File: src/rtl/game_move_sequencer.sv
// Move sequencer for the 2048 board: owns the board register, steers the candidate mux,
// spawns new tiles from a Galois LFSR and flags win/lose after every board update.
module game_move_sequencer #(
  parameter logic [11:0] WIN_VALUE = 12'd2048,
  parameter logic [15:0] LFSR_SEED = 16'hACE1
) (
  input  logic                   clk,
  input  logic                   rst,
  input  logic                   start,
  input  logic                   load_en,
  input  logic [3:0][3:0][11:0]  load_board,
  input  logic                   move_valid,
  input  logic [1:0]             move_dir,
  input  logic [3:0][3:0][11:0]  moved_board,
  output logic [1:0]             mux_sel,
  output logic [3:0][3:0][11:0]  board,
  output logic                   busy,
  output logic                   move_done,
  output logic                   moved,
  output logic                   win,
  output logic                   lose
);

  typedef enum logic [2:0] {
    IDLE, READY, SELECT, COMPARE, COMMIT, SPAWN, CHECK, OVER
  } state_t;

  state_t      state;
  logic [15:0] lfsr;
  logic [15:0] lfsr_next;
  logic [1:0]  dir;
  logic [3:0]  scan_idx;
  logic [3:0]  scan_cnt;
  logic [1:0]  spawn_left;
  logic        from_move;
  logic [11:0] scan_cell;
  logic        any_win;
  logic        any_zero;
  logic        any_pair;
  logic        lose_now;
  logic        idle_like;

  assign lfsr_next = {1'b0, lfsr[15:1]} ^ (lfsr[0] ? 16'hB400 : 16'h0000);
  assign scan_cell = board[scan_idx[3:2]][scan_idx[1:0]];
  assign idle_like = (state == IDLE) || (state == READY) || (state == OVER);
  assign lose_now  = !any_win && !any_zero && !any_pair;

  always_comb begin
    any_win  = 1'b0;
    any_zero = 1'b0;
    any_pair = 1'b0;
    for (int r = 0; r < 4; r++) begin
      for (int c = 0; c < 4; c++) begin
        if (board[r][c] == WIN_VALUE) any_win = 1'b1;
        if (board[r][c] == 12'd0) any_zero = 1'b1;
        if (c < 3 && board[r][c] == board[r][c+1]) any_pair = 1'b1;
        if (r < 3 && board[r][c] == board[r+1][c]) any_pair = 1'b1;
      end
    end
  end

  always_ff @(posedge clk or posedge rst) begin
    if (rst) begin
      state      <= IDLE;
      board      <= '0;
      lfsr       <= LFSR_SEED;
      dir        <= 2'b00;
      mux_sel    <= 2'b00;
      scan_idx   <= 4'd0;
      scan_cnt   <= 4'd0;
      spawn_left <= 2'd0;
      from_move  <= 1'b0;
      busy       <= 1'b0;
      move_done  <= 1'b0;
      moved      <= 1'b0;
      win        <= 1'b0;
      lose       <= 1'b0;
    end else begin
      lfsr      <= lfsr_next;
      move_done <= 1'b0;
      if (start) begin
        board      <= '0;
        lfsr       <= LFSR_SEED;
        win        <= 1'b0;
        lose       <= 1'b0;
        scan_idx   <= LFSR_SEED[3:0];
        scan_cnt   <= 4'd0;
        spawn_left <= 2'd2;
        from_move  <= 1'b0;
        busy       <= 1'b1;
        state      <= SPAWN;
      end else if (load_en && idle_like) begin
        board     <= load_board;
        win       <= 1'b0;
        lose      <= 1'b0;
        from_move <= 1'b0;
        busy      <= 1'b1;
        state     <= CHECK;
      end else begin
        case (state)
          READY: begin
            if (move_valid) begin
              dir     <= move_dir;
              mux_sel <= {move_dir[0], move_dir[1]};
              busy    <= 1'b1;
              state   <= SELECT;
            end
          end
          SELECT: state <= COMPARE;
          COMPARE: begin
            if (moved_board == board) begin
              move_done <= 1'b1;
              moved     <= 1'b0;
              busy      <= 1'b0;
              state     <= READY;
            end else begin
              state <= COMMIT;
            end
          end
          COMMIT: begin
            board      <= moved_board;
            scan_idx   <= lfsr[3:0];
            scan_cnt   <= 4'd0;
            spawn_left <= 2'd1;
            from_move  <= 1'b1;
            state      <= SPAWN;
          end
          SPAWN: begin
            // A tile ends on the first empty cell or after a full lap of 16 cells.
            if (scan_cell == 12'd0 || scan_cnt == 4'd15) begin
              if (scan_cell == 12'd0)
                board[scan_idx[3:2]][scan_idx[1:0]] <= (lfsr[7:4] == 4'd0) ? 12'd4 : 12'd2;
              if (spawn_left == 2'd2) begin
                spawn_left <= 2'd1;
                scan_idx   <= lfsr[3:0];
                scan_cnt   <= 4'd0;
              end else begin
                state <= CHECK;
              end
            end else begin
              scan_idx <= scan_idx + 4'd1;
              scan_cnt <= scan_cnt + 4'd1;
            end
          end
          CHECK: begin
            win  <= any_win;
            lose <= lose_now;
            if (from_move) begin
              move_done <= 1'b1;
              moved     <= 1'b1;
            end
            busy  <= 1'b0;
            state <= (any_win || lose_now) ? OVER : READY;
          end
          default: ;
        endcase
      end
    end
  end

endmodule

File: config.mk
export PLATFORM = asap7
export DESIGN_NAME = game_move_sequencer
export DESIGN_NICKNAME = d
export VERILOG_FILES = /design/src/rtl/game_move_sequencer.sv
export SDC_FILE = /design/constraint.sdc
export NUM_CORES = 1
export LEC_CHECK = 0
export BUFFER_PORTS_ARGS = -buffer_cell BUFx2_ASAP7_75t_R
export CAP_MARGIN = 15
export CORE_UTILIZATION = 30
export CORNER = TC
export CTS_BUF_LIST = BUFx4_ASAP7_75t_R BUFx8_ASAP7_75t_R BUFx16f_ASAP7_75t_R
export CTS_CLUSTER_SIZE = 30
export DETAILED_ROUTE_END_ITERATION = 8
export GPL_ROUTABILITY_DRIVEN = 0
export PLACE_DENSITY_LB_ADDON = 0.3
export SETUP_SLACK_MARGIN = 10.0
export SLEW_MARGIN = 40
export SYNTH_ARGS = -nofsm -noshare
export SYNTH_HDL_FRONTEND = slang
export SYNTH_SLANG_ARGS = --single-unit
File: constraint.sdc
# times in ps, capacitances in fF
create_clock -name clk -period 1569 [get_ports clk]
set_input_delay 313.8 -clock clk [delete_from_list [all_inputs] [get_ports clk]]
set_output_delay 313.8 -clock clk [all_outputs]
set_load 5 [all_outputs]
==> results.toml, run 1 <==
[timing]
setup_viol_count_final = 0
rsz0062_at_grt = "no"
hold_ws_ps = 48.7
tightest_slew_ps = 180
slew_violations = 0
fin_setup_tns_ps = 0
fin_crit_sh_pct = 44.2
clock.fmax_mhz = 1440
finalCriticalPeriod_ps = 694
finClkSkew_ps = 10.2
slew_headroom_pct = 43.8
finalHoldViolCount = 0

[job]
drv_cap = 0

[cells_and_area]
num-fill-cells = 5180
area.growth.synth_to_final_pct = 16.6
seq_area_um2 = 86.8
multi_input_comb_area_um2 = 183
stdcell_count = 3191
fin_nets = 3276
drive_above_1_share_pct = 41.2
diodes = 0
final_cell_area_um2 = 361

[die]
core_area_um2 = 1020
rows = 118
die_w_um = 34.1
initial_utilization_pct = 30.3
fp.dieArea_um2 = 1170
boundaryPins = 590
dieHeight_um = 34.1

[synth]
synth_top_area_share_pct = 28.0
netlist-cell-type-count = 34
synth_warnings = 1
yosysTopAreaCell = "DFFASRHQNx1"
seq_area_frac_synth_pct = 28.0
yosys_most_used_dff = "DFFASRHQNx1"
netlist_instances = 2309
postSynth.asyncResetShare_pct = 100
synth_area_um2 = 310
netlist_top_cells_area = "DFFASRHQNx1, XNOR2x2, AO221x1, AOI22x1, BUFx2"
avgSynthCellArea_um2 = 0.134
ys_ff_latch = 229

[placed_design]
dp_cells = 3156
port_buffers = 589
dp_hpwl_um = 11800
place_area_um2 = 353

[outcome]
status = "finished, final reports clean"

[routing]
first_pass_iters = 5
post_drt_wl_per_cell_um = 4.63
vias = 28400
drt_iter0_drc = 1037
vias_per_cell = 8.90
antenna_left = 0
drc = 0
wirelength_um = 14800

[worst_setup_path]
path_class = "input port to flip-flop"
crit_arrival_ps = 757
path_depth = 9
crit_start = "start"
critPathBufInv = 6
cp_cell_sequence = "BUFx2 -> INVx1 -> BUFx3 -> AO32x1 -> NAND2x2 -> BUFx12 -> BUFx10 -> BUFx24 -> AOI22x1"
crit_fanout = 47
r2r_start = "scan_idx[2]"
crit_family = "buffers and inverters"
critPathCaptureType = "flip-flop"
r2r_slack_ps = 906
r2r-end = "board[89]"
cp.required_ps = 1632
r2r_cells = 11
max_stage_delay_ps = 55
slowest_stage = "BUFx3"
worstSetupStartpointType = "input port"

[min_path]
min_delay_worst_endpoint = "lfsr[7]"
hp-class = "flip-flop to flip-flop"
min_from = "lfsr[8]"
worstHoldPathCells = 1

[global_route]
grt_pass1_wl_um = 19000
grt_max_degree = 77
grtUsageTotal_pct = 14.5
grt_pass1_vias = 23300
grt_remaining_overflow = 0

[clocking]
insertion_delay_ps = 94
cts_buffers = 17
ctsLongestPathBuffers = 3
postCtsSetupBuffers = 0
post_cts_resize_count = 0
cts_tree = "built"
cts.root.buffer_cell = "BUFx8"
cts_hold_buf = 0
clkTransAtPathRegs_ps = 14
cts_sinks = 229
htreeDepth = 1

[power]
pwr_density_cell_nw_per_um2 = 5630
leakagePower_nw = 244
power_w = 0.00203
ir_drop_uv = 1780
final cells by class:
| cell class | instances | share of cell area (%) |
|---|---|---|
| Tap cell | 296 | 2.39 |
| Timing Repair Buffer | 626 | 13.6 |
| Tie cell | 229 | 2.77 |
| Sequential cell | 229 | 24.0 |
| Inverter | 406 | 4.93 |
| Clock buffer | 19 | 1.46 |
| Clock inverter | 10 | 0.238 |
| Multi-Input combinational cell | 1376 | 50.6 |
cells in the final DEF, fill, tap and decap left out, types with 28 or more instances in the layout:
cell | Yosys | routed
AND3x1 | 53 | 53
BUFx2 | 270 | 589
OA21x2 | 45 | 45
DFFASRHQNx1 | 229 | 229
OR4x1 | 56 | 56
NOR2x1 | 30 | 30
XNOR2x2 | 434 | 434
AO22x1 | 28 | 28
AOI22x1 | 162 | 162
AND2x2 | 29 | 29
AND5x1 | 31 | 31
AO32x1 | 29 | 29
INVx1 | 406 | 405
AO221x1 | 198 | 198
AO21x1 | 45 | 44
TIEHIx1 | 1 | 229
AND4x1 | 111 | 111
through the flow:
step           worst slack (ps)  util, %
6_report                    875     35.4
5_1_grt                     880     35.4
3_3_place_gp                734     34.4
2_1_floorplan               374        -
3_5_place_dp                789     34.6
4_1_cts                     881     35.2
power by group:
group	switching [W]	internal, W	total, W	leakage (nW)
Sequential	0.000265	0.000286	0.000551	39.1
Combinational	0.000656	0.000679	0.00134	196
Clock	0.0000742	0.0000739	0.000148	9.23
Total	0.000995	0.00104	0.00203	244
metal layers:
layer	routed length [um]	global-route usage, %	vias up	part of all wire (%)
M3	6390	26.6	3093	43
M2	4670	30.6	15700	32
M1	-	-	8961	-
M4	2460	7.71	622	17
M6	19	0	0	0.13
M7	0	0	-	0
M5	1230	6.73	23	8.3
worst max path at each step:
stage	end	slack, ps
3_5_place_dp	board[89]	789
3_3_place_gp	board[82]	734
2_1_floorplan	lfsr[0]	374
4_1_cts	board[89]	881
6_report	board[89]	875
5_1_grt	board[121]	880
synth_stat cells, types with 2 or more instances:
| cell type | n |
|---|---|
| OR5x1 | 21 |
| AO21x1 | 45 |
| INVx1 | 406 |
| OA21x2 | 45 |
| OR3x1 | 18 |
| AO221x1 | 198 |
| OA211x2 | 13 |
| BUFx2 | 270 |
| DFFASRHQNx1 | 229 |
| OR4x1 | 56 |
| XNOR2x2 | 434 |
| BUFx3 | 5 |
| NOR2x1 | 30 |
| AO22x1 | 28 |
| OAI22x1 | 19 |
| AOI21x1 | 9 |
| OR2x2 | 5 |
| NAND2x1 | 25 |
| AND3x1 | 53 |
| AO32x1 | 29 |
| BUFx4f | 21 |
| AND5x1 | 31 |
| AOI22x1 | 162 |
| OA31x2 | 4 |
| AO31x2 | 2 |
| OAI21x1 | 5 |
| AND2x2 | 29 |
| AND4x1 | 111 |
cell families after synthesis:
| kind of cell | count (synthesis) | synth area share, % |
|---|---|---|
| compound gates | 561 | 24.4 |
| flops | 229 | 28.0 |
| simple gates | 380 | 12.0 |
| other cells | 1 | 0.0141 |
| xor+xnor | 435 | 22.5 |
| buf+inv | 703 | 13.1 |
state kept, by name (all words and copies together), names as in the netlist, 2 cells and up:
name	cells
lfsr	16
scan_cnt	4
scan_idx	4
state	3
spawn_left	2
board	192
mux_sel	2
Note: power is estimated with default switching activity, not from simulation.
==> run 2, diff against run 1 <==
==> constraint.sdc (replaced) <==
# times in ps, capacitances in fF
create_clock -name clk -period 575 [get_ports clk]
set_input_delay 115 -clock clk [delete_from_list [all_inputs] [get_ports clk]]
set_output_delay 115 -clock clk [all_outputs]
set_load 5 [all_outputs]
==> results.toml, run 2 (same netlist as run 1, synthesis figures left out) <==
[cells_and_area]
num-fill-cells = 5198
top_regs = "board (192), lfsr (16)"
drive_above_1_share_pct = 43.7
diodes = 0
final_cell_mix = "BUFx2, XNOR2x2, INVx1"
regMostFlops = "board"
final_cell_area_um2 = 372
layout_commonest_cell = "BUFx2"
largest_reg_flops = 192
fin_nets = 3410
area.growth.synth_to_final_pct = 20.1

[worst_setup_path]
path_depth = 10
crit_arrival_ps = 590
slowest_stage = "DFFASRHQNx1"
crit_family = "compound AO/OA/AOI/OAI gates"
r2r_cells = 10
path_class = "flip-flop to flip-flop"
critPathCaptureType = "flip-flop"
worstSetupStartpointType = "flip-flop"
endpoint = "board[16]"
cp_cell_sequence = "AND5x1 -> AND5x1 -> AO32x1 -> OA21x2 -> AOI21x1 -> AO32x1 -> BUFx3 -> NAND2x2 -> BUFx6f -> AOI22x1"
r2r-end = "board[16]"
max_stage_delay_ps = 89
r2r_start = "board[157]"
r2r_slack_ps = 58
critPathBufInv = 2
cp.required_ps = 648
crit_fanout = 38
crit_start = "board[157]"

[global_route]
grt_pass1_vias = 24400
grtUsageTotal_pct = 14.8
grt_pass1_wl_um = 19400
grt_remaining_overflow = 0
grt_max_degree = 81

[power]
pwr_density_cell_nw_per_um2 = 15400
power_w = 0.00575
ir_drop_uv = 5100
leakagePower_nw = 257

[die]
dieHeight_um = 34.1
boundaryPins = 590
initial_utilization_pct = 30.3
fp.dieArea_um2 = 1170
core_area_um2 = 1020
rows = 118
die_w_um = 34.1

[min_path]
hp-class = "input port to asynchronous set/reset pin"

[clocking]
clkTransAtPathRegs_ps = 20
cts_hold_buf = 0
ctsLongestPathBuffers = 3
cts_sinks = 229
post_cts_resize_count = 0
cts_buffers = 16
cts.root.buffer_cell = "BUFx8"
postCtsSetupBuffers = 0
htreeDepth = 1
insertion_delay_ps = 95
cts_tree = "built"

[placed_design]
place_area_um2 = 365
port_buffers = 589
dp_hpwl_um = 12400

[routing]
first_pass_iters = 6
vias = 29200
drc = 0
antenna_left = 0
vias_per_cell = 8.79
drt_iter0_drc = 1127
wirelength_um = 15200
post_drt_wl_per_cell_um = 4.57

[timing]
setup_viol_count_final = 0
slew_violations = 0
finalHoldViolCount = 0
clock.fmax_mhz = 1930
fin_crit_sh_pct = 89.9
slew_headroom_pct = 27.4
finClkSkew_ps = 13.4
finalCriticalPeriod_ps = 517
fin_setup_tns_ps = 0
tightest_slew_ps = 232
rsz0062_at_grt = "no"

[job]
drv_cap = 0

[outcome]
status = "finished, final reports clean"
## run 2: changes by cell type in the layout (fill, tap and decap cells not counted), moves of 2 or more
cell,change
BUFx24,+2
BUFx10,-2
INVx5,-2
BUFx16f,-4
BUFx3,+138
INVx6,+3
BUFx12,-2
BUFx6f,+6
BUFx4f,-2
INVx3,-2
## run 2: power by group
part | switching (W) | internal (W) | leakage (nW)
logic | 0.00231 | 0.00199 | 209
clock network | 0.000192 | 0.000199 | 8.93
registers | 0.000281 | 0.000777 | 39.1
total | 0.00278 | 0.00297 | 257
## run 2: per-stage QoR
step | setup WS [ps] | utilization (%) | cells | hold WS (ps)
after CTS | 91.1 | 36.3 | 3320 | 35.4
after global placement | 88.5 | 35.7 | 3292 | 48.9
after detailed placement | 86.6 | 35.7 | 3294 | 48.6
final | 58.1 | 36.4 | 3323 | 34.9
after floorplan | 17.7 | - | 2537 | 47.9
after global routing | 64.4 | 36.4 | 3323 | 33.7
## run 2: layer usage
layer,GRT usage [%],wire (um),vias up
M1,-,-,9227
M7,0.307,35,-
M6,0.250,42,9
M4,8.64,2680,681
M2,30.1,4600,15900
M3,27.6,6570,3339
M5,6.80,1250,30
## run 2: final cells by class
class	instances	area [um2]	area share (%)
clock buffers	19	5.29	1.42
clock inverters	7	0.598	0.161
flip-flops and latches	229	86.8	23.3
well taps	296	8.63	2.32
multi-input cells	1376	183	49.1
tie cells	229	10.0	2.69
repair buffers	761	60.5	16.2
inverters	406	17.8	4.79
## run 2: worst min path at each step
| stage | from | endpoint | slack [ps] |
|---|---|---|---|
| global route | rst | board[111] | 34 |
| global placement | lfsr[8] | lfsr[7] | 49 |
| CTS | rst | board[163] | 35 |
| finish | rst | board[163] | 35 |
| detailed placement | lfsr[8] | lfsr[7] | 49 |
| floorplan | lfsr[8] | lfsr[7] | 48 |
==> run 3, diff against run 2 <==
--- a/config.mk
+++ b/config.mk
@@ -7,6 +7,7 @@
 export LEC_CHECK = 0
 export BUFFER_PORTS_ARGS = -buffer_cell BUFx2_ASAP7_75t_R
 export CAP_MARGIN = 15
+export CORE_ASPECT_RATIO = 1.75
 export CORE_UTILIZATION = 30
 export CORNER = TC
 export CTS_BUF_LIST = BUFx4_ASAP7_75t_R BUFx8_ASAP7_75t_R BUFx16f_ASAP7_75t_R
@@ -14,6 +15,7 @@
 export DETAILED_ROUTE_END_ITERATION = 8
 export GPL_ROUTABILITY_DRIVEN = 0
 export PLACE_DENSITY_LB_ADDON = 0.3
+export REMOVE_ABC_BUFFERS = 1
 export SETUP_SLACK_MARGIN = 10.0
 export SLEW_MARGIN = 40
 export SYNTH_ARGS = -nofsm -noshare
==> results.toml, run 3 (same netlist as run 1, synthesis figures left out) <==
[routing]
wirelength_um = 15600
vias = 29300
route.m3.wl_um = 7310
m4WireLength_um = 2240
vias_per_cell = 8.65
drc = 0
drt_iter0_drc = 1004
post_drt_wl_per_cell_um = 4.60
antenna_left = 0
first_pass_iters = 6
wl_m2_um = 4740

[worst_setup_path]
slowest_stage = "DFFASRHQNx1"
crit_fanout = 24
path_class = "flip-flop to flip-flop"
cp_cell_sequence = "AND5x1 -> AND5x1 -> AO32x1 -> OA21x2 -> AO21x1 -> OA31x2 -> OA21x2 -> AO32x1"
cp.required_ps = 642
max_stage_delay_ps = 85
r2r_slack_ps = 59
critPathCaptureType = "flip-flop"
worstSetupStartpointType = "flip-flop"
crit_arrival_ps = 584

[die]
initial_utilization_pct = 30.2
fp.dieArea_um2 = 1170
boundaryPins = 590
dieHeight_um = 44.5
die_w_um = 26.3
core_area_um2 = 1030
rows = 157

[clocking]
post_cts_resize_count = 0
htreeDepth = 1
cts.root.buffer_cell = "BUFx8"
postCtsSetupBuffers = 0
ctsLongestPathBuffers = 3
cts_tree = "built"
clkTransAtPathRegs_ps = 18
cts_buffers = 15
cts_hold_buf = 0
insertion_delay_ps = 93
cts_sinks = 229

[global_route]
grt_max_degree = 85
grt_pass1_vias = 24600
grt_pass1_wl_um = 20200
grtUsageTotal_pct = 15.3
grt_remaining_overflow = 0

[timing]
fin_crit_sh_pct = 89.8
finClkSkew_ps = 10.3
rsz0062_at_grt = "no"
tightest_slew_ps = 184
slew_headroom_pct = 42.4
setup_viol_count_final = 0
clock.fmax_mhz = 1940
finalHoldViolCount = 0
fin_setup_tns_ps = 0
slew_violations = 0
finalCriticalPeriod_ps = 516

[cells_and_area]
top_regs = "board (192), lfsr (16)"
regMostFlops = "board"
largest_reg_flops = 192
seq_area_um2 = 86.8
layout_commonest_cell = "BUFx2"
num-fill-cells = 5285
fin_nets = 3461
final_cell_area_um2 = 377
final_cell_mix = "BUFx2, XNOR2x2, INVx1"
multi_input_comb_area_um2 = 183
diodes = 0
area.growth.synth_to_final_pct = 21.5
drive_above_1_share_pct = 44.7

[placed_design]
dp_hpwl_um = 12800
port_buffers = 589
place_area_um2 = 370

[power]
leakagePower_nw = 261
pwr_density_cell_nw_per_um2 = 15600
ir_drop_uv = 3430

[outcome]
status = "finished, final reports clean"

[job]
drv_cap = 0

[min_path]
hp-class = "input port to asynchronous set/reset pin"
==> run 3: worst paths after layout <==
kind,startpoint,end,depth (start not counted)
min in group clk,lfsr[8],lfsr[7],1
setup reg to reg,board[158],board[61],8
hold reg to reg,lfsr[8],lfsr[7],1
max in group asynchronous,rst,board[130],3
setup / recovery,board[158],board[61],8
hold / removal,rst,board[4],2
==> run 3: power by group <==
group	internal (W)	switching [W]
Combinational	0.00205	0.00248
Sequential	0.000776	0.000166
Clock	0.000199	0.000190
Total	0.00303	0.00283
==> run 3: worst max-delay path: cells and delay by family (launching register included) <==
family             cells  cell delay, ps
and+or+nand+nor        2             106
DFF                    1              85
AOI/OAI and AO/OA      6             284
==> run 3: layout make-up <==
class                           instances  area share, %
Clock buffer                           21           1.42
Clock inverter                          4          0.135
Inverter                              406           4.73
Multi-Input combinational cell       1376           48.5
Sequential cell                       229           23.0
Tap cell                              314           2.43
Tie cell                              229           2.66
Timing Repair Buffer                  813           17.1
==> run 3: stage by stage <==
stage	instances	total power [W]	util, %	setup WS, ps	hold WS [ps]
global placement	3365	0.00541	36.0	56.4	48.7
finish	3392	0.00586	36.6	58.5	34.7
CTS	3391	0.00580	36.6	75.5	32.0
detailed placement	3366	0.00541	36.0	57.3	49.3
global route	3392	0.00599	36.6	58.8	31.3
floorplan	2240	0.00418	-	-421	48.0
==> run 3: layer usage <==
layer	part of all wire (%)	track usage (%)
M2	30	30.0
M3	47	30.7
M4	14	6.48
M5	8.3	7.85
M6	0.032	0.0263
M7	0.13	0.169
